## config.mk

```make
export PLATFORM = ihp-sg13g2
export DESIGN_NAME = dice_game_ctrl
export DESIGN_NICKNAME = d
export VERILOG_FILES = /design/src/rtl/dice_game_ctrl.sv
export SDC_FILE = /design/constraint.sdc
export NUM_CORES = 1
export LEC_CHECK = 0
export BUFFER_PORTS_ARGS = -buffer_cell sg13g2_buf_2
export CAP_MARGIN = 20
export CORE_MARGIN = 20
export CORE_UTILIZATION = 50
export DETAILED_ROUTE_END_ITERATION = 10
export HOLD_SLACK_MARGIN = 0.05
export MAX_ROUTING_LAYER = Metal4
export PLACE_DENSITY = 0.69
export SKIP_LAST_GASP = 1
export SLEW_MARGIN = 20
export SYNTH_ARGS = -nofsm -noshare
export SYNTH_HDL_FRONTEND = slang
export SYNTH_SLANG_ARGS = --single-unit
```

## constraint.sdc

```tcl
create_clock -name clock -period 2.6 [get_ports clock]
set_input_delay 0 -clock clock [delete_from_list [all_inputs] [get_ports clock]]
set_output_delay 0 -clock clock [all_outputs]
set_load 0.01 [all_outputs]
```

## src/rtl/dice_game_ctrl.sv

```systemverilog
// Two-die craps controller: free-running dice while roll is held, latch/display on release, come-out/point FSM.
// Optional point-phase roll limit enabled by defining DICE_ROLL_LIMIT_EN.
module dice_game_ctrl #(
    parameter int unsigned FACES           = 6,
    parameter int unsigned DISP_ACTIVE_LOW = 1,
    parameter int unsigned MAX_ROLLS       = 10
) (
    input  logic       clock,
    input  logic       reset,
    input  logic       roll,
    output logic [6:0] seg_disp1,
    output logic [6:0] seg_disp2,
    output logic       win_1,
    output logic       loss_1,
    output logic       point_valid,
    output logic [7:0] roll_count
);

    localparam int unsigned DW = 4;
    localparam int unsigned SW = 5;
    localparam int unsigned CW = 8;

    localparam logic [DW-1:0] FACE_MAX   = DW'(FACES);
    localparam logic [SW-1:0] SEVEN      = SW'(FACES + 1);
    localparam logic [SW-1:0] YO         = SW'(2 * FACES - 1);
    localparam logic [SW-1:0] BOX        = SW'(2 * FACES);
    localparam logic [CW-1:0] ROLL_LIMIT = CW'(MAX_ROLLS);
    localparam logic [6:0]    SEG_BLANK  = (DISP_ACTIVE_LOW != 0) ? 7'h7F : 7'h00;

    localparam logic [1:0] S_COMEOUT = 2'd0;
    localparam logic [1:0] S_POINT   = 2'd1;
    localparam logic [1:0] S_WIN     = 2'd2;
    localparam logic [1:0] S_LOSS    = 2'd3;

    logic [1:0]    state, state_d;
    logic [DW-1:0] d1, d2;
    logic          roll_q;
    logic [SW-1:0] point, point_d;
    logic [CW-1:0] count_d, count_inc;
    logic          win_d, loss_d, pv_d;
    logic          rel_c;
    logic [SW-1:0] sum_c;

`ifndef DICE_ROLL_LIMIT_EN
    logic unused_limit;
    assign unused_limit = ^ROLL_LIMIT;
`endif

    assign rel_c = roll_q && !roll;
    assign sum_c = SW'(d1) + SW'(d2);

    // Hex digit encoding in active-low form, inverted for active-high displays
    function automatic logic [6:0] seg_enc(input logic [DW-1:0] v);
        logic [6:0] code;
        case (v)
            4'h0:    code = 7'b1000000;
            4'h1:    code = 7'b1111001;
            4'h2:    code = 7'b0100100;
            4'h3:    code = 7'b0110000;
            4'h4:    code = 7'b0011001;
            4'h5:    code = 7'b0010010;
            4'h6:    code = 7'b0000010;
            4'h7:    code = 7'b1111000;
            4'h8:    code = 7'b0000000;
            4'h9:    code = 7'b0010000;
            4'hA:    code = 7'b0001000;
            4'hB:    code = 7'b0000011;
            4'hC:    code = 7'b1000110;
            4'hD:    code = 7'b0100001;
            4'hE:    code = 7'b0000110;
            default: code = 7'b0001110;
        endcase
        return (DISP_ACTIVE_LOW != 0) ? code : ~code;
    endfunction

    // Dice counters: d1 free-runs while roll is high, d2 steps on d1 wrap
    always_ff @(posedge clock or posedge reset) begin
        if (reset) begin
            d1     <= DW'(1);
            d2     <= DW'(1);
            roll_q <= 1'b0;
        end else begin
            roll_q <= roll;
            if (roll) begin
                if (d1 == FACE_MAX) begin
                    d1 <= DW'(1);
                    d2 <= (d2 == FACE_MAX) ? DW'(1) : d2 + DW'(1);
                end else begin
                    d1 <= d1 + DW'(1);
                end
            end
        end
    end

    // Display latches load on the release edge only
    always_ff @(posedge clock or posedge reset) begin
        if (reset) begin
            seg_disp1 <= SEG_BLANK;
            seg_disp2 <= SEG_BLANK;
        end else if (rel_c) begin
            seg_disp1 <= seg_enc(d1);
            seg_disp2 <= seg_enc(d2);
        end
    end

    // Game state and registered outputs
    always_ff @(posedge clock or posedge reset) begin
        if (reset) begin
            state       <= S_COMEOUT;
            point       <= '0;
            roll_count  <= '0;
            win_1       <= 1'b0;
            loss_1      <= 1'b0;
            point_valid <= 1'b0;
        end else begin
            state       <= state_d;
            point       <= point_d;
            roll_count  <= count_d;
            win_1       <= win_d;
            loss_1      <= loss_d;
            point_valid <= pv_d;
        end
    end

    always_comb begin
        state_d   = state;
        point_d   = point;
        count_d   = roll_count;
        win_d     = win_1;
        loss_d    = loss_1;
        pv_d      = point_valid;
        count_inc = (roll_count == 8'hFF) ? roll_count : roll_count + CW'(1);
        case (state)
            S_COMEOUT: begin
                if (rel_c) begin
                    if (sum_c == SEVEN || sum_c == YO) begin
                        state_d = S_WIN;
                        win_d   = 1'b1;
                    end else if (sum_c == SW'(2) || sum_c == SW'(3) || sum_c == BOX) begin
                        state_d = S_LOSS;
                        loss_d  = 1'b1;
                    end else begin
                        state_d = S_POINT;
                        point_d = sum_c;
                        count_d = '0;
                        pv_d    = 1'b1;
                    end
                end
            end
            S_POINT: begin
                // Point match is checked before seven-out so it wins on overlap
                if (rel_c) begin
                    if (sum_c == point) begin
                        state_d = S_WIN;
                        win_d   = 1'b1;
                        pv_d    = 1'b0;
                    end else if (sum_c == SEVEN) begin
                        state_d = S_LOSS;
                        loss_d  = 1'b1;
                        pv_d    = 1'b0;
                    end else begin
                        count_d = count_inc;
`ifdef DICE_ROLL_LIMIT_EN
                        if (count_inc == ROLL_LIMIT) begin
                            state_d = S_LOSS;
                            loss_d  = 1'b1;
                            pv_d    = 1'b0;
                        end
`endif
                    end
                end
            end
            S_WIN, S_LOSS: begin
                // The restarting press is also the new come-out roll
                if (roll) begin
                    state_d = S_COMEOUT;
                    win_d   = 1'b0;
                    loss_d  = 1'b0;
                    pv_d    = 1'b0;
                    count_d = '0;
                end
            end
            default: state_d = S_COMEOUT;
        endcase
    end

endmodule

```

## ihp-sg13g2_excerpts/config.mk

```make
# Excerpt of ihp-sg13g2/config.mk
# A value set with ?= is a default, which the design's own settings replace.
export DONT_USE_CELLS += \
sg13g2_lgcp_1 \
sg13g2_sighold \
sg13g2_slgcp_1 \
sg13g2_dfrbp_2
export IO_PLACER_V ?= Metal2
export IO_PLACER_H ?= Metal3
export CORE_MARGIN ?= 17.5
export PLACE_DENSITY ?= 0.65
export MIN_ROUTING_LAYER    ?= Metal2
export MAX_ROUTING_LAYER    ?= Metal5
```

## ihp-sg13g2_excerpts/tech.lef

```lef
# Excerpt of ihp-sg13g2/lef/sg13g2_tech.lef
LAYER Metal1
  TYPE ROUTING ;
  DIRECTION HORIZONTAL ;
  PITCH 0.42 ;
  WIDTH 0.16 ;
END Metal1
LAYER Metal2
  TYPE ROUTING ;
  DIRECTION VERTICAL ;
  PITCH 0.48 ;
  WIDTH 0.20 ;
END Metal2
LAYER Metal3
  TYPE ROUTING ;
  DIRECTION HORIZONTAL ;
  PITCH 0.42 ;
  WIDTH 0.20 ;
END Metal3
LAYER Metal4
  TYPE ROUTING ;
  DIRECTION VERTICAL ;
  PITCH 0.48 ;
  WIDTH 0.20 ;
END Metal4
LAYER Metal5
  TYPE ROUTING ;
  DIRECTION HORIZONTAL ;
  PITCH 0.42 ;
  WIDTH 0.20 ;
END Metal5
# Excerpt of ihp-sg13g2/lef/sg13g2_stdcell.lef
SITE CoreSite
  CLASS CORE ;
  SIZE 0.48 BY 3.78 ;
END CoreSite
```

## ihp-sg13g2_excerpts/setRC.tcl

```tcl
# Excerpt of ihp-sg13g2/setRC.tcl
# Resistance in kohm and capacitance in pF, per um of wire. Final timing uses extracted values instead.
set_layer_rc -layer Metal2 -resistance 2.53519E-03 -capacitance 1.69121E-04
set_layer_rc -layer Metal3 -resistance 1.54329E-03 -capacitance 1.82832E-04
set_layer_rc -layer Metal4 -resistance 6.31424E-04 -capacitance 1.66454E-04
set_layer_rc -layer Metal5 -resistance 6.84051E-04 -capacitance 8.57431E-05
set_wire_rc -signal -resistance 2.07259E-03 -capacitance 1.73072E-04
set_wire_rc -clock -resistance 2.48603E-03 -capacitance 1.44812E-04
```

## ihp-sg13g2_excerpts/cells.lib

```liberty
/* Parts of the Liberty data used for synthesis and timing (excerpt, values as in the source).
   Cells: for some kinds of gate, the type with the most total area after synthesis of run 1. It
   also covers part of the worst setup path after layout of run 1. Some of that path's arcs have
   their delay table, in full. Further tables are examples, with their first few index points only.
   Everything else is left out. */
/* ihp-sg13g2/lib/sg13g2_stdcell_typ_1p20V_25C.lib */
library (sg13g2_stdcell_typ_1p20V_25C) {
  delay_model : table_lookup;
  capacitive_load_unit (1,pf);
  leakage_power_unit : "1pW";
  time_unit : "1ns";
  voltage_unit : "1V";
  nom_temperature : 25;
  nom_voltage : 1.2;
  operating_conditions (sg13g2_stdcell_typ_1p20V_25C) {
    process : 1;
    temperature : 25;
    voltage : 1.2;
  }
  lu_table_template (TIMING_DELAY_7x7ds1) {
    variable_1 : input_net_transition;
    variable_2 : total_output_net_capacitance;
  }
  power_lut_template (passive_POWER_7x1ds1) {
    variable_1 : input_transition_time;
  }
  cell (sg13g2_a21oi_1) {
    area : 9.072;
    cell_leakage_power : 114.477;
    pin (Y) {
      direction : "output";
      function : "!((A1*A2)+B1)";
      max_capacitance : 0.3;
    }
    pin (A1) {
      direction : "input";
      capacitance : 0.00301392;
    }
    pin (A2) {
      direction : "input";
      capacitance : 0.00304949;
    }
    pin (B1) {
      direction : "input";
      capacitance : 0.00287829;
    }
  }
  cell (sg13g2_dfrbpq_1) {
    area : 48.9888;
    cell_leakage_power : 510.516;
    pin (Q) {
      direction : "output";
      function : "IQ";
      max_capacitance : 0.3;
    }
    pin (CLK) {
      direction : "input";
      capacitance : 0.00276968;
      internal_power () {
        rise_power (passive_POWER_7x1ds1) {
          index_1 ("0.0186, 0.0966, 0.174");
          values ( \
            "0.0110468, 0.0106605, 0.0106869" \
          );
        }
      }
    }
    pin (D) {
      direction : "input";
      capacitance : 0.00141962;
    }
    pin (RESET_B) {
      direction : "input";
      capacitance : 0.00508666;
    }
    ff (IQ,IQN) {
      clear : "RESET_B'";
      clocked_on : "CLK";
      next_state : "D";
    }
  }
  cell (sg13g2_mux2_1) {
    area : 18.144;
    cell_leakage_power : 246.339;
    pin (X) {
      direction : "output";
      function : "(!S*A0)+(S*A1)";
      max_capacitance : 0.3;
    }
    pin (A0) {
      direction : "input";
      capacitance : 0.00278055;
    }
    pin (A1) {
      direction : "input";
      capacitance : 0.00288461;
    }
    pin (S) {
      direction : "input";
      capacitance : 0.00505031;
    }
  }
  cell (sg13g2_nand2_1) {
    area : 7.2576;
    cell_leakage_power : 81.2456;
    pin (Y) {
      direction : "output";
      function : "!(A*B)";
      max_capacitance : 0.3;
    }
    pin (A) {
      direction : "input";
      capacitance : 0.00288593;
    }
    pin (B) {
      direction : "input";
      capacitance : 0.00297812;
    }
  }
  cell (sg13g2_nand4_1) {
    area : 10.8864;
    pin (Y) {
      direction : "output";
      function : "!(A*B*C*D)";
      max_capacitance : 0.3;
      timing () {
        related_pin : "D";
        timing_sense : negative_unate;
        timing_type : combinational;
        cell_rise (TIMING_DELAY_7x7ds1) {
          index_1 ("0.0186, 0.0966, 0.174, 0.3294, 0.6408, 1.263, 2.5074");
          index_2 ("0.001, 0.0234, 0.039, 0.0648, 0.108, 0.18, 0.3");
          values ( \
            "0.0341768, 0.100116, 0.144279, 0.215922, 0.335954, 0.535494, 0.867365", \
            "0.0675785, 0.143957, 0.188561, 0.260605, 0.380482, 0.580152, 0.911983", \
            "0.0875561, 0.180406, 0.228904, 0.302921, 0.423152, 0.622513, 0.954425", \
            "0.114669, 0.238489, 0.297781, 0.382214, 0.509177, 0.710683, 1.04267", \
            "0.150398, 0.323961, 0.403129, 0.511877, 0.66282, 0.881918, 1.22168", \
            "0.191884, 0.435827, 0.548341, 0.695211, 0.89544, 1.16492, 1.54821", \
            "0.234669, 0.573732, 0.735272, 0.947858, 1.22359, 1.58963, 2.07837" \
          );
        }
      }
    }
    pin (A) {
      direction : "input";
      capacitance : 0.00287103;
    }
    pin (B) {
      direction : "input";
      capacitance : 0.00301034;
    }
    pin (C) {
      direction : "input";
      capacitance : 0.00302907;
    }
    pin (D) {
      direction : "input";
      capacitance : 0.00299934;
    }
  }
  cell (sg13g2_nor3_1) {
    area : 9.072;
    pin (Y) {
      direction : "output";
      function : "!(A+B+C)";
      max_capacitance : 0.3;
      timing () {
        related_pin : "C";
        timing_sense : negative_unate;
        timing_type : combinational;
        cell_rise (TIMING_DELAY_7x7ds1) {
          index_1 ("0.0186, 0.0966, 0.174, 0.3294, 0.6408, 1.263, 2.5074");
          index_2 ("0.001, 0.0234, 0.039, 0.0648, 0.108, 0.18, 0.3");
          values ( \
            "0.05497, 0.255903, 0.392517, 0.618077, 0.995398, 1.62475, 2.67217", \
            "0.079928, 0.28532, 0.42247, 0.648649, 1.02742, 1.6559, 2.70405", \
            "0.0963977, 0.315647, 0.452484, 0.678887, 1.0568, 1.68655, 2.73439", \
            "0.11943, 0.375461, 0.516709, 0.74326, 1.12112, 1.75048, 2.79877", \
            "0.152682, 0.473243, 0.633798, 0.873176, 1.25466, 1.88333, 2.93113", \
            "0.200094, 0.611651, 0.809913, 1.09075, 1.50509, 2.14683, 3.19143", \
            "0.268871, 0.802406, 1.05985, 1.41127, 1.91209, 2.6306, 3.7215" \
          );
        }
      }
    }
    pin (A) {
      direction : "input";
      capacitance : 0.00301098;
    }
    pin (B) {
      direction : "input";
      capacitance : 0.00302226;
    }
    pin (C) {
      direction : "input";
      capacitance : 0.00289876;
    }
  }
  cell (sg13g2_o21ai_1) {
    area : 9.072;
    cell_leakage_power : 126.64;
    pin (Y) {
      direction : "output";
      function : "!((A1+A2)*B1)";
      max_capacitance : 0.3;
    }
    pin (A1) {
      direction : "input";
      capacitance : 0.00337155;
    }
    pin (A2) {
      direction : "input";
      capacitance : 0.0033406;
    }
    pin (B1) {
      direction : "input";
      capacitance : 0.00320963;
    }
  }
  cell (sg13g2_xnor2_1) {
    area : 14.5152;
    pin (Y) {
      direction : "output";
      function : "!(A^B)";
      max_capacitance : 0.3;
      timing () {
        related_pin : "A";
        timing_sense : non_unate;
        timing_type : combinational;
        cell_rise (TIMING_DELAY_7x7ds1) {
          index_1 ("0.0186, 0.0966, 0.174, 0.3294, 0.6408, 1.263, 2.5074");
          index_2 ("0.001, 0.0234, 0.039, 0.0648, 0.108, 0.18, 0.3");
          values ( \
            "0.0543961, 0.186415, 0.276347, 0.425112, 0.673708, 1.0878, 1.77715", \
            "0.0819378, 0.218583, 0.308879, 0.457737, 0.706543, 1.12047, 1.81123", \
            "0.0990472, 0.246367, 0.337443, 0.486359, 0.735361, 1.15033, 1.8393", \
            "0.12188, 0.295512, 0.392438, 0.544284, 0.793939, 1.20834, 1.89846", \
            "0.150674, 0.374493, 0.486539, 0.652652, 0.911142, 1.32857, 2.01918", \
            "0.186094, 0.487448, 0.627663, 0.825129, 1.11529, 1.55645, 2.25615", \
            "0.232454, 0.638056, 0.827124, 1.08221, 1.43543, 1.94333, 2.70026" \
          );
        }
      }
    }
    pin (A) {
      direction : "input";
      capacitance : 0.00562179;
    }
    pin (B) {
      direction : "input";
      capacitance : 0.00508831;
    }
  }
}
```

=== The excerpt's cells in the synthesized netlist of run 1 ===
{| class="wikitable"
|+ Instances and area
! library cell !! number !! total area (µm²)
|-
| dfrbpq_1 || 41 || 2008.5
|-
| o21ai_1 || 45 || 408.2
|-
| a21oi_1 || 25 || 226.8
|-
| nand2_1 || 29 || 210.5
|-
| mux2_1 || 10 || 181.4
|-
| xnor2_1 || 11 || 159.7
|-
| nor3_1 || 14 || 127.0
|-
| nand4_1 || 6 || 65.3
|-
| other types (23) || 167 || 1634.6
|-
| all cells || 348 || 5022.1
|}

=== Worst setup path after layout of run 1, arc by arc ===
Loads are pin plus wire capacitance. Wire resistance can move a delay away from a plain table lookup.

* Path kind: flip-flop to flip-flop
* Launch clock arrival: 0.2249 ns

{| class="wikitable"
|+ Arc by arc
! library cell !! timing arc !! edge in and out !! wire delay to the input (ns) !! input transition (ns) !! load (pF) !! cell delay (ns) !! arrival at the output (ns)
|-
| dfrbpq_1 || CLK to Q || rise to rise || 0.0000 || 0.0416 || 0.0263 || 0.2407 || 0.4656
|-
| buf_1 || A to X || rise to rise || 0.0002 || 0.1124 || 0.0230 || 0.1523 || 0.6182
|-
| xnor2_1 || A to Y || rise to rise || 0.0005 || 0.1009 || 0.0196 || 0.1965 || 0.8152
|-
| xnor2_1 || B to Y || rise to rise || 0.0002 || 0.1965 || 0.0087 || 0.1524 || 0.9678
|-
| mux2_1 || S to X || rise to fall || 0.0001 || 0.1225 || 0.0066 || 0.1957 || 1.1636
|-
| a21o_1 || A2 to X || fall to fall || 0.0001 || 0.0463 || 0.0046 || 0.1220 || 1.2857
|-
| nand4_1 || D to Y || fall to rise || 0.0000 || 0.0317 || 0.0184 || 0.0922 || 1.3780
|-
| buf_1 || A to X || rise to rise || 0.0003 || 0.0974 || 0.0327 || 0.1752 || 1.5534
|-
| nand3_1 || B to Y || rise to fall || 0.0002 || 0.1390 || 0.0267 || 0.2600 || 1.8136
|-
| nor3_1 || C to Y || fall to rise || 0.0006 || 0.2590 || 0.0035 || 0.1354 || 1.9496
|-
| mux2_1 || A0 to X || rise to rise || 0.0000 || 0.1192 || 0.0037 || 0.1280 || 2.0776
|}

* Arrival: 2.0776 ns
* Data required time: 2.7134 ns
* Path slack: 0.6358 ns

==> run summary, run 1 <==
clock network fraction of total power -> 9.9%
r2r setup slk -> 640 ps
Yosys reg bits -> 41
Die X -> 140 um
post-CTS sizing -> 0
WP depth -> 10
reg2reg end -> roll_count[2]
CP top delay family -> simple AND/OR/NAND/NOR gates
DIE AREA -> 19700 um^2
placed insts -> 383
warnings from Yosys -> 1
iteration-0 DRC count of the detailed router -> 174
placer congestion estimate -> 0.591
Worst Hold Class -> in -> async
outcome -> complete, no violations
largest net degree at the start of global routing -> 9
antenna violations before repair -> 0
sequential cell area fraction in the yosys report -> 40.0%
Worst Path Buf+Inv -> 2
Critical Path Slowest Stage Cell -> nand3_1
critical path class -> reg -> reg
worst-path fanout max -> 7
RSZ-0062 raised after global routing -> no
Reg-to-Reg Start -> d1[3]
most frequent cells after synthesis -> o21ai_1, dfrbpq_1, nand2_1
crit-path cells -> buf_1 -> xnor2_1 -> xnor2_1 -> mux2_1 -> a21o_1 -> nand4_1 -> buf_1 -> nand3_1 -> nor3_1 -> mux2_1
via/cell ratio -> 6.09
GRT Total Usage -> 8.33%
Area after DPL -> 5260 um^2
# port buffers -> 27
most numerous cell in the Yosys netlist -> o21ai_1
vias in the first global route -> 2470
Netlist cell types -> 31
wire per inst -> 21.1 um
fin. max-slew vios -> 0
Reg power frac -> 44.1%
setup TNS -> 0 ps
R2R depth -> 10
Worst IR Drop VDD -> 3.83 mV
fin area -> 5450 um^2
DPL Wire Length -> 6.45 mm
Synth Instances -> 348
biggest area consumer among synthesized cells -> dfrbpq_1
cts hold-fix bufs -> 1
Initial Utilization -> 53.2%
sw frac -> 36.1%
Setup crit start kind -> flop
Synth-to-Final Area Change -> 8.45%
DRC viols -> 0
clock skew -> 8.62 ps
FP Rows -> 25
Net Switching -> 1.08 mW
H-tree levels -> 3
Largest stage delay, worst path -> 260 ps
share of cells above drive strength 1 -> 9.75%
CP endpoint kind -> flop
post-synthesis compound-gate area fraction -> 19.4%
total power draw -> 3.00 mW
Slew HR -> 85.9%
Top FF cell, synth -> dfrbpq_1
Final ANT Viol Nets -> 0
syn_area_per_cell -> 14.4 um^2
Pint -> 1.91 mW
Gate power share -> 46.0%
PD cells -> 550 nW/um^2
setup violators final -> 0
Max Cap Violations -> 0
Synth Cell Area -> 5020 um^2
diodes inserted -> 0
Clock Latency Late Sink -> 230 ps
post-synthesis mux area share -> 5.13%
Tapcells -> 0
top-area cell type share of the netlist area -> 40.0%
critical path arrival -> 2080 ps
worst-margin pin slew -> 354 ps
Num CTS Buffers -> 9
drt total wl -> 8.43 mm
max-fanout violation count -> 0
Worst EP required -> 2710 ps
P_leak -> 270 nW
clk buf depth -> 2
Clock transition at path regs -> 50 ps
post-layout min period -> 1960 ps
Via Count -> 2434
final hold vios -> 0
post-layout util -> 57.7%
Die Y -> 140 um
setup repair bufs after CTS -> 0
Non-Filler Instances -> 400
Core Region -> 9430 um^2
clock sinks -> 41
largest family of logic cells by synthesized area -> simple AND/OR/NAND/NOR gates
synthesized net count -> 351
Root Buffer -> buf_4
post-synthesis simple-gate area fraction -> 22.7%
Pre-antenna DRT Iters -> 4
Congestion Overflow GR -> 0
nets -> 398
first-pass GRT wire length -> 13.8 mm
Area contributors post-synth -> dfrbpq_1, o21ai_1, a21oi_1, nand2_1, mux2_1
XOR/XNOR share of the synthesized area -> 4.62%
period utilisation layout -> 75.5%
io pins -> 28
Max Clk Rate -> 509 MHz
CTS tree -> built
==> power groups by stage <==
| stage | clock (mW) | combinational, mW | sequential (mW) |
|---|---|---|---|
| detailed placement | 0 | 1.37 | 1.34 |
| global placement | 0 | 1.36 | 1.33 |
| global route | 0.331 | 1.53 | 1.35 |
| floorplan | 0 | 1.13 | 1.28 |
| finish | 0.295 | 1.38 | 1.32 |
| CTS | 0.304 | 1.39 | 1.32 |
==> layout make-up <==
class,count,area [um^2]
clock inverter,7,38.1
fill,542,3990
timing repair buffer,63,515
multi-input combinational,252,2600
inverter,28,152
clock buffer,9,131
sequential,41,2010
==> layer usage <==
metal   part of all wire (%)  wire (um)  global-route usage, %
Metal2                    52       4390                   14.4
Metal5                     0          0                      -
Metal3                    46       3860                   10.0
Metal4                   2.2        187                      0
==> layout by cell type (no fill, tap or decap) <==
master | synthesis | final
o21ai_1 | 45 | 45
dfrbpq_1 | 41 | 41
inv_1 | 28 | 35
buf_1 | 17 | 35
nand2_1 | 29 | 29
buf_2 | 5 | 27
a21oi_1 | 25 | 25
nor2_1 | 23 | 23
nor3_1 | 14 | 14
nand3_1 | 14 | 14
a21o_1 | 14 | 14
xnor2_1 | 11 | 11
mux2_1 | 10 | 10
nand2b_1 | 9 | 9
buf_4 | 3 | 9
or2_1 | 8 | 8
a221oi_1 | 8 | 8
nand4_1 | 6 | 6
xor2_1 | 5 | 5
nand3b_1 | 5 | 5
nor2b_1 | 5 | 5
and2_1 | 4 | 4
a22oi_1 | 4 | 4
and4_1 | 3 | 3
or3_1 | 3 | 3
nor4_1 | 2 | 2
mux4_1 | 2 | 2
nor2_2 | 1 | 1
and3_2 | 1 | 1
nor3_2 | 1 | 1
dlygate4sd3_1 | 0 | 1
==> how the worst max path moves through the flow <==
stage,from,to,slack [ps]
after floorplan,d1[3],roll_count[2],1130
after global placement,d1[3],roll_count[2],660
after detailed placement,d1[3],roll_count[2],650
after CTS,d1[3],roll_count[2],620
after global routing,d1[3],roll_count[2],470
final,d1[3],roll_count[2],640
==> state kept, by name, summed over array words and instances, names as in the netlist <==
name,cells
win_1,1
d1,4
roll_count,8
point_valid,1
seg_disp1,7
roll_q,1
loss_1,1
d2,4
seg_disp2,7
point,5
state,2
==> cells by family (layout without fill, tap and decap cells) <==
group	after synthesis	after routing
mux	12	12
flops	41	41
xor+xnor	16	16
simple gates	128	128
buf+inv	55	107
compound gates	96	96
==> per-stage QoR <==
stage,setup WS (ps),hold slack [ps]
finish,636,86.1
global route,473,82.4
CTS,617,83.2
detailed placement,646,128
global placement,659,127
floorplan,1130,32.2
Note: power is estimated with default switching activity, not from simulation.
==> inputs of run 2 (changes only) <==
--- a/config.mk
+++ b/config.mk
@@ -5,6 +5,7 @@
 export SDC_FILE = /design/constraint.sdc
 export NUM_CORES = 1
 export LEC_CHECK = 0
+export ABC_AREA = 1
 export BUFFER_PORTS_ARGS = -buffer_cell sg13g2_buf_2
 export CAP_MARGIN = 20
 export CORE_MARGIN = 20
@@ -12,7 +13,7 @@
 export DETAILED_ROUTE_END_ITERATION = 10
 export HOLD_SLACK_MARGIN = 0.05
 export MAX_ROUTING_LAYER = Metal4
-export PLACE_DENSITY = 0.69
+export PLACE_DENSITY = 0.7
 export SKIP_LAST_GASP = 1
 export SLEW_MARGIN = 20
 export SYNTH_ARGS = -nofsm -noshare
==> constraint.sdc (replaced) <==
create_clock -name clock -period 1.9 [get_ports clock]
set_input_delay 0 -clock clock [delete_from_list [all_inputs] [get_ports clock]]
set_output_delay 0 -clock clock [all_outputs]
set_load 0.01 [all_outputs]
==> run 2 against run 1 <==
Synthesized area decreased by 11%. Total power grew 29%. Cell area shrank 9.9%. Wire length fell by 9.7%. Clock power up 35%. Maximum frequency up 17%. First-iteration DRC count fell by 27%. Utilization decreased by 0.21 points. Worst setup slack got worse by 410 ps. Global-route usage up 0.28 points. Critical path depth rose by 2. Critical path type unchanged. Critical endpoint unchanged.
==> run summary, run 2 <==
syn_area_per_cell -> 13.7 um^2
drt total wl -> 7.62 mm
CTS tree -> built
max-fanout violation count -> 0
Max Cap Violations -> 0
io pins -> 28
vias in the first global route -> 2163
Metal4 Wirelength -> 121 um
post-layout min period -> 1680 ps
DR WL Metal3 -> 3.51 mm
Final ANT Viol Nets -> 0
wire per inst -> 19.9 um
Netlist cell types -> 27
DRC viols -> 0
clock sinks -> 41
CP endpoint kind -> flop
total power draw -> 3.86 mW
first-pass GRT wire length -> 12.4 mm
most common cell after layout, fill and taps aside -> nand2_1
RSZ-0062 raised after global routing -> no
cts hold-fix bufs -> 1
most frequent cells after synthesis -> nand2_1, inv_1, dfrbpq_1
Max Clk Rate -> 596 MHz
Synth Cell Area -> 4450 um^2
Worst IR Drop VDD -> 7.69 mV
setup TNS -> 0 ps
Synth Instances -> 325
worst-margin pin slew -> 265 ps
Clock Latency Late Sink -> 230 ps
diodes inserted -> 0
Worst EP required -> 2020 ps
setup violators final -> 0
synthesized net count -> 328
# port buffers -> 27
post-CTS sizing -> 0
antenna violations before repair -> 0
biggest regs -> roll_count: 8 flops, seg_disp1: 7 flops, seg_disp2: 7 flops
period utilisation layout -> 88.3%
Largest stage delay, worst path -> 300 ps
fin. max-slew vios -> 0
Via Count -> 2145
Die Y -> 134 um
FP Rows -> 24
share of cells above drive strength 1 -> 13.8%
clk buf depth -> 2
placer congestion estimate -> 0.588
crit-path cells -> nand2_1 -> inv_1 -> a21oi_2 -> xnor2_1 -> nand3_1 -> a21oi_1 -> nand2_1 -> nand2_1 -> nand2_1 -> buf_1 -> nand3_1 -> nand2_1
GRT Total Usage -> 8.61%
Initial Utilization -> 52.1%
routed length on Metal2 -> 3.99 mm
critical path class -> reg -> reg
warnings from Yosys -> 1
P_leak -> 247 nW
DPL Wire Length -> 5.91 mm
Clock transition at path regs -> 50 ps
Area contributors post-synth -> dfrbpq_1, nand2_1, nand3_1, inv_1, nor2_1
DIE AREA -> 18000 um^2
Largest register FFs -> 8
Die X -> 134 um
final hold vios -> 0
Congestion Overflow GR -> 0
outcome -> complete, no violations
Yosys reg bits -> 41
Critical Path Slowest Stage Cell -> dfrbpq_1
iteration-0 DRC count of the detailed router -> 127
setup repair bufs after CTS -> 0
most frequent cells in the layout -> nand2_1, inv_1, dfrbpq_1
CP dominant cell by count -> nand2_1
Synth-to-Final Area Change -> 10.4%
worst-path fanout max -> 7
Root Buffer -> buf_4
most numerous cell in the Yosys netlist -> nand2_1
Tapcells -> 0
sequential cell area fraction in the yosys report -> 45.1%
via/cell ratio -> 5.60
largest net degree at the start of global routing -> 9
top-area cell type share of the netlist area -> 45.1%
PD cells -> 786 nW/um^2
Slew HR -> 89.4%
Core Region -> 8530 um^2
Worst Hold Class -> in -> async
biggest area consumer among synthesized cells -> dfrbpq_1
clock skew -> 6.44 ps
H-tree levels -> 3
Num CTS Buffers -> 9
Pre-antenna DRT Iters -> 4
critical path arrival -> 1790 ps
Top FF cell, synth -> dfrbpq_1
Setup crit start kind -> flop
nets -> 381
Top reg by flops -> roll_count
[run 2: cell count changes in the layout (fill, tap and decap cells not counted), sizes merged, moves of 7 or more]
cell    before  now
o21ai       45   22
inv         35   53
buf         71   59
nand2       29   77
a21oi       25   17
nand2b       9    0
nand3       14   40
or2          8    0
mux2        10    0
nor2        24   31
a221oi       8    1
a21o        14    0
[run 2: path summary, 6_finish.rpt]
check | start | to | slack (ps) | cells after the start
min | reset | seg_disp2[0] | 130 | 2
max in group asynchronous | reset | roll_count[7] | 1260 | 4
min reg2reg | point_valid | point_valid | 290 | 2
min in group clock | roll | roll_q | 290 | 2
max reg2reg | d1[1] | roll_count[2] | 220 | 12
max | d1[1] | roll_count[2] | 220 | 12
[run 2: power breakdown]
group          internal, mW  switching (mW)  total (mW)
Combinational         0.625            1.07        1.70
Sequential             1.62           0.145        1.77
Clock                 0.185           0.213       0.398
Total                  2.43            1.43        3.86
[run 2: area by class of cell]
| cell class | count | area, um^2 |
|---|---|---|
| clock buffers | 9 | 131 |
| clock inverters | 7 | 38.1 |
| fillers | 488 | 3630 |
| inverters | 46 | 276 |
| multi-input cells | 229 | 2030 |
| flip-flops and latches | 41 | 2010 |
| repair buffers | 51 | 428 |
[run 2: kinds of logic (layout without fill, tap and decap cells)]
| logic type | after synthesis | in the layout | synth area share, % |
|---|---|---|---|
| and+or+nand+nor | 171 | 171 | 31.7 |
| buffers and inverters | 55 | 113 | 9.26 |
| AOI/OAI and AO/OA | 45 | 45 | 9.62 |
| DFF | 41 | 41 | 45.1 |
| xor gates and xnor gates | 13 | 13 | 4.24 |
[run 2: through the flow]
step	cell area [um^2]	utilization [%]	hold WS [ps]	setup WS, ps	cells
2_1_floorplan	4450	-	32.2	547	325
5_1_grt	4910	57.5	146	72.4	383
3_5_place_dp	4720	55.4	155	261	366
4_1_cts	4910	57.5	135	241	383
6_report	4910	57.5	135	223	383
3_3_place_gp	4720	55.4	151	270	366
[run 2: critical path, delay by kind of cell (launching register included)]
family / cells / cell delay (ps)
DFF: 1 / 300
xor gates and xnor gates: 1 / 210
and+or+nand+nor: 7 / 680
buffers and inverters: 2 / 230
AOI/OAI and AO/OA: 2 / 140
[run 2: metal layers]
layer / vias up / GRT usage, % / part of all wire, %
Metal5: - / - / 0
Metal4: 0 / 0 / 1.6
Metal3: 27 / 10.4 / 46
Metal2: 928 / 14.8 / 52
Metal1: 1190 / - / -
==> inputs of run 3 (changes only) <==
--- a/config.mk
+++ b/config.mk
@@ -9,11 +9,11 @@
 export BUFFER_PORTS_ARGS = -buffer_cell sg13g2_buf_2
 export CAP_MARGIN = 20
 export CORE_MARGIN = 20
-export CORE_UTILIZATION = 50
+export CORE_UTILIZATION = 51
 export DETAILED_ROUTE_END_ITERATION = 10
 export HOLD_SLACK_MARGIN = 0.05
 export MAX_ROUTING_LAYER = Metal4
-export PLACE_DENSITY = 0.7
+export PLACE_DENSITY = 0.71
 export SKIP_LAST_GASP = 1
 export SLEW_MARGIN = 20
 export SYNTH_ARGS = -nofsm -noshare
==> run 3 against run 2 <==
Non-clock buffer count decreased by 2. Wire length about the same. Clock power decreased by 2%. Critical path depth unchanged. Die area decreased by 1.4%. Register-to-register slack about the same. Clock skew decreased by 0.64 ps. Worst setup slack improved by 11 ps. Critical endpoint is now roll_count[7]. Cell count decreased by 0.52%.
==> run summary, run 3 (synthesis gave the netlist of run 2 again) <==
RSZ-0062 raised after global routing -> no
Via Count -> 2160
Die Y -> 133 um
first-pass GRT wire length -> 12.3 mm
Max Clk Rate -> 600 MHz
diodes inserted -> 0
Clock Latency Late Sink -> 230 ps
DRC viols -> 0
Critical Path Slowest Stage Cell -> dfrbpq_1
multi-input logic area -> 2030 um^2
WP depth -> 12
critical path class -> reg -> reg
worst-path fanout max -> 6
PD cells -> 785 nW/um^2
setup violators final -> 0
Largest stage delay, worst path -> 300 ps
via/cell ratio -> 5.67
post-CTS sizing -> 0
nets -> 379
Worst Hold Class -> reg -> reg
Worst Setup Slack, final -> 234 ps
R2R depth -> 12
Initial Utilization -> 52.7%
clock skew -> 5.80 ps
Min-Delay Path Depth -> 2
Max Cap Violations -> 0
outcome -> complete, no violations
vias in the first global route -> 2142
biggest regs -> roll_count: 8 flops, seg_disp1: 7 flops, seg_disp2: 7 flops
Slew HR -> 89.0%
DR WL Metal3 -> 3.40 mm
Non-Filler Instances -> 381
Die X -> 133 um
total power draw -> 3.85 mW
Worst EP required -> 2010 ps
Register Area -> 2010 um^2
most frequent cells in the layout -> nand2_1, inv_1, dfrbpq_1
FP Rows -> 24
Final ANT Viol Nets -> 0
placed insts -> 363
Worst Path Buf+Inv -> 2
Worst IR Drop VDD -> 7.14 mV
Tapcells -> 0
Synth-to-Final Area Change -> 10.2%
most common cell after layout, fill and taps aside -> nand2_1
Largest register FFs -> 8
clock sinks -> 41
cts hold-fix bufs -> 2
Setup crit start kind -> flop
Congestion Overflow GR -> 0
antenna violations before repair -> 0
clk buf depth -> 2
r2r setup slk -> 230 ps
Placement Setup Slack -> 261 ps
Top reg by flops -> roll_count
critical path arrival -> 1780 ps
CTS tree -> built
CP top delay family -> simple AND/OR/NAND/NOR gates
Pre-antenna DRT Iters -> 4
wire per inst -> 20.0 um
share of cells above drive strength 1 -> 13.9%
period utilisation layout -> 87.7%
crit-path cells -> nand2_1 -> inv_1 -> a21oi_2 -> xnor2_1 -> nand3_1 -> a21oi_1 -> nand2_1 -> nand2_1 -> nand2_1 -> buf_1 -> nand3_1 -> nand2_1
final hold vios -> 0
Metal4 Wirelength -> 129 um
fin. max-slew vios -> 0
P_leak -> 237 nW
Clock transition at path regs -> 50 ps
iteration-0 DRC count of the detailed router -> 103
fillcell total -> 494
CP dominant cell by count -> nand2_1
Core Region -> 8450 um^2
drt total wl -> 7.62 mm
DPL Wire Length -> 5.87 mm
Num CTS Buffers -> 9
CP endpoint kind -> flop
placer congestion estimate -> 0.583
# port buffers -> 27
io pins -> 28
GRT Total Usage -> 8.59%
setup TNS -> 0 ps
DIE AREA -> 17800 um^2
worst-margin pin slew -> 277 ps
Fin Hold WS -> 290 ps
post-layout min period -> 1670 ps
routed length on Metal2 -> 4.09 mm
Root Buffer -> buf_4
H-tree levels -> 3
max-fanout violation count -> 0
setup repair bufs after CTS -> 0
largest net degree at the start of global routing -> 9
[run 3: cell count changes in the layout (fill, tap and decap cells not counted)]
cell	before	now
dlygate4sd3_1	1	2
buf_1	23	20
[run 3: tightest hold or removal path, delay by kind of cell, from the launching register on]
kind          cells  cell delay [ps]
flops             1              180
simple gates      2               80
[run 3: area by class of cell]
type	instances	share of cell area, %
Clock inverter	7	0.777
Inverter	46	5.62
Multi-Input combinational cell	229	41.4
Timing Repair Buffer	49	8.62
Sequential cell	41	41.0
Clock buffer	9	2.66
[run 3: power by group]
part           total (mW)  internal (mW)  switching, mW
Sequential           1.77           1.62          0.147
Clock               0.391          0.185          0.206
Combinational        1.69          0.624           1.07
Total                3.85           2.43           1.42
[run 3: path summary, 6_finish.rpt]
path                             startpoint            end
worst max-delay path                  d1[1]  roll_count[7]
worst min register to register  point_valid    point_valid
min in group asynchronous             reset   seg_disp2[1]
worst max register to register        d1[1]  roll_count[7]
max in group asynchronous             reset          d1[0]
worst min-delay path            point_valid    point_valid
[run 3: metal layers]
layer	share of wire (%)	track usage, %	vias to the layer above
Metal1	-	-	1193
Metal2	54	15.5	941
Metal3	45	9.86	26
Metal4	1.7	0	0
Metal5	0	-	-
[run 3: metrics by stage]
step	util, %	instance area [um^2]
after global routing	58.1	4900
final	58.1	4900
after CTS	58.1	4900
after detailed placement	55.7	4700
after global placement	55.7	4700
after floorplan	-	4450
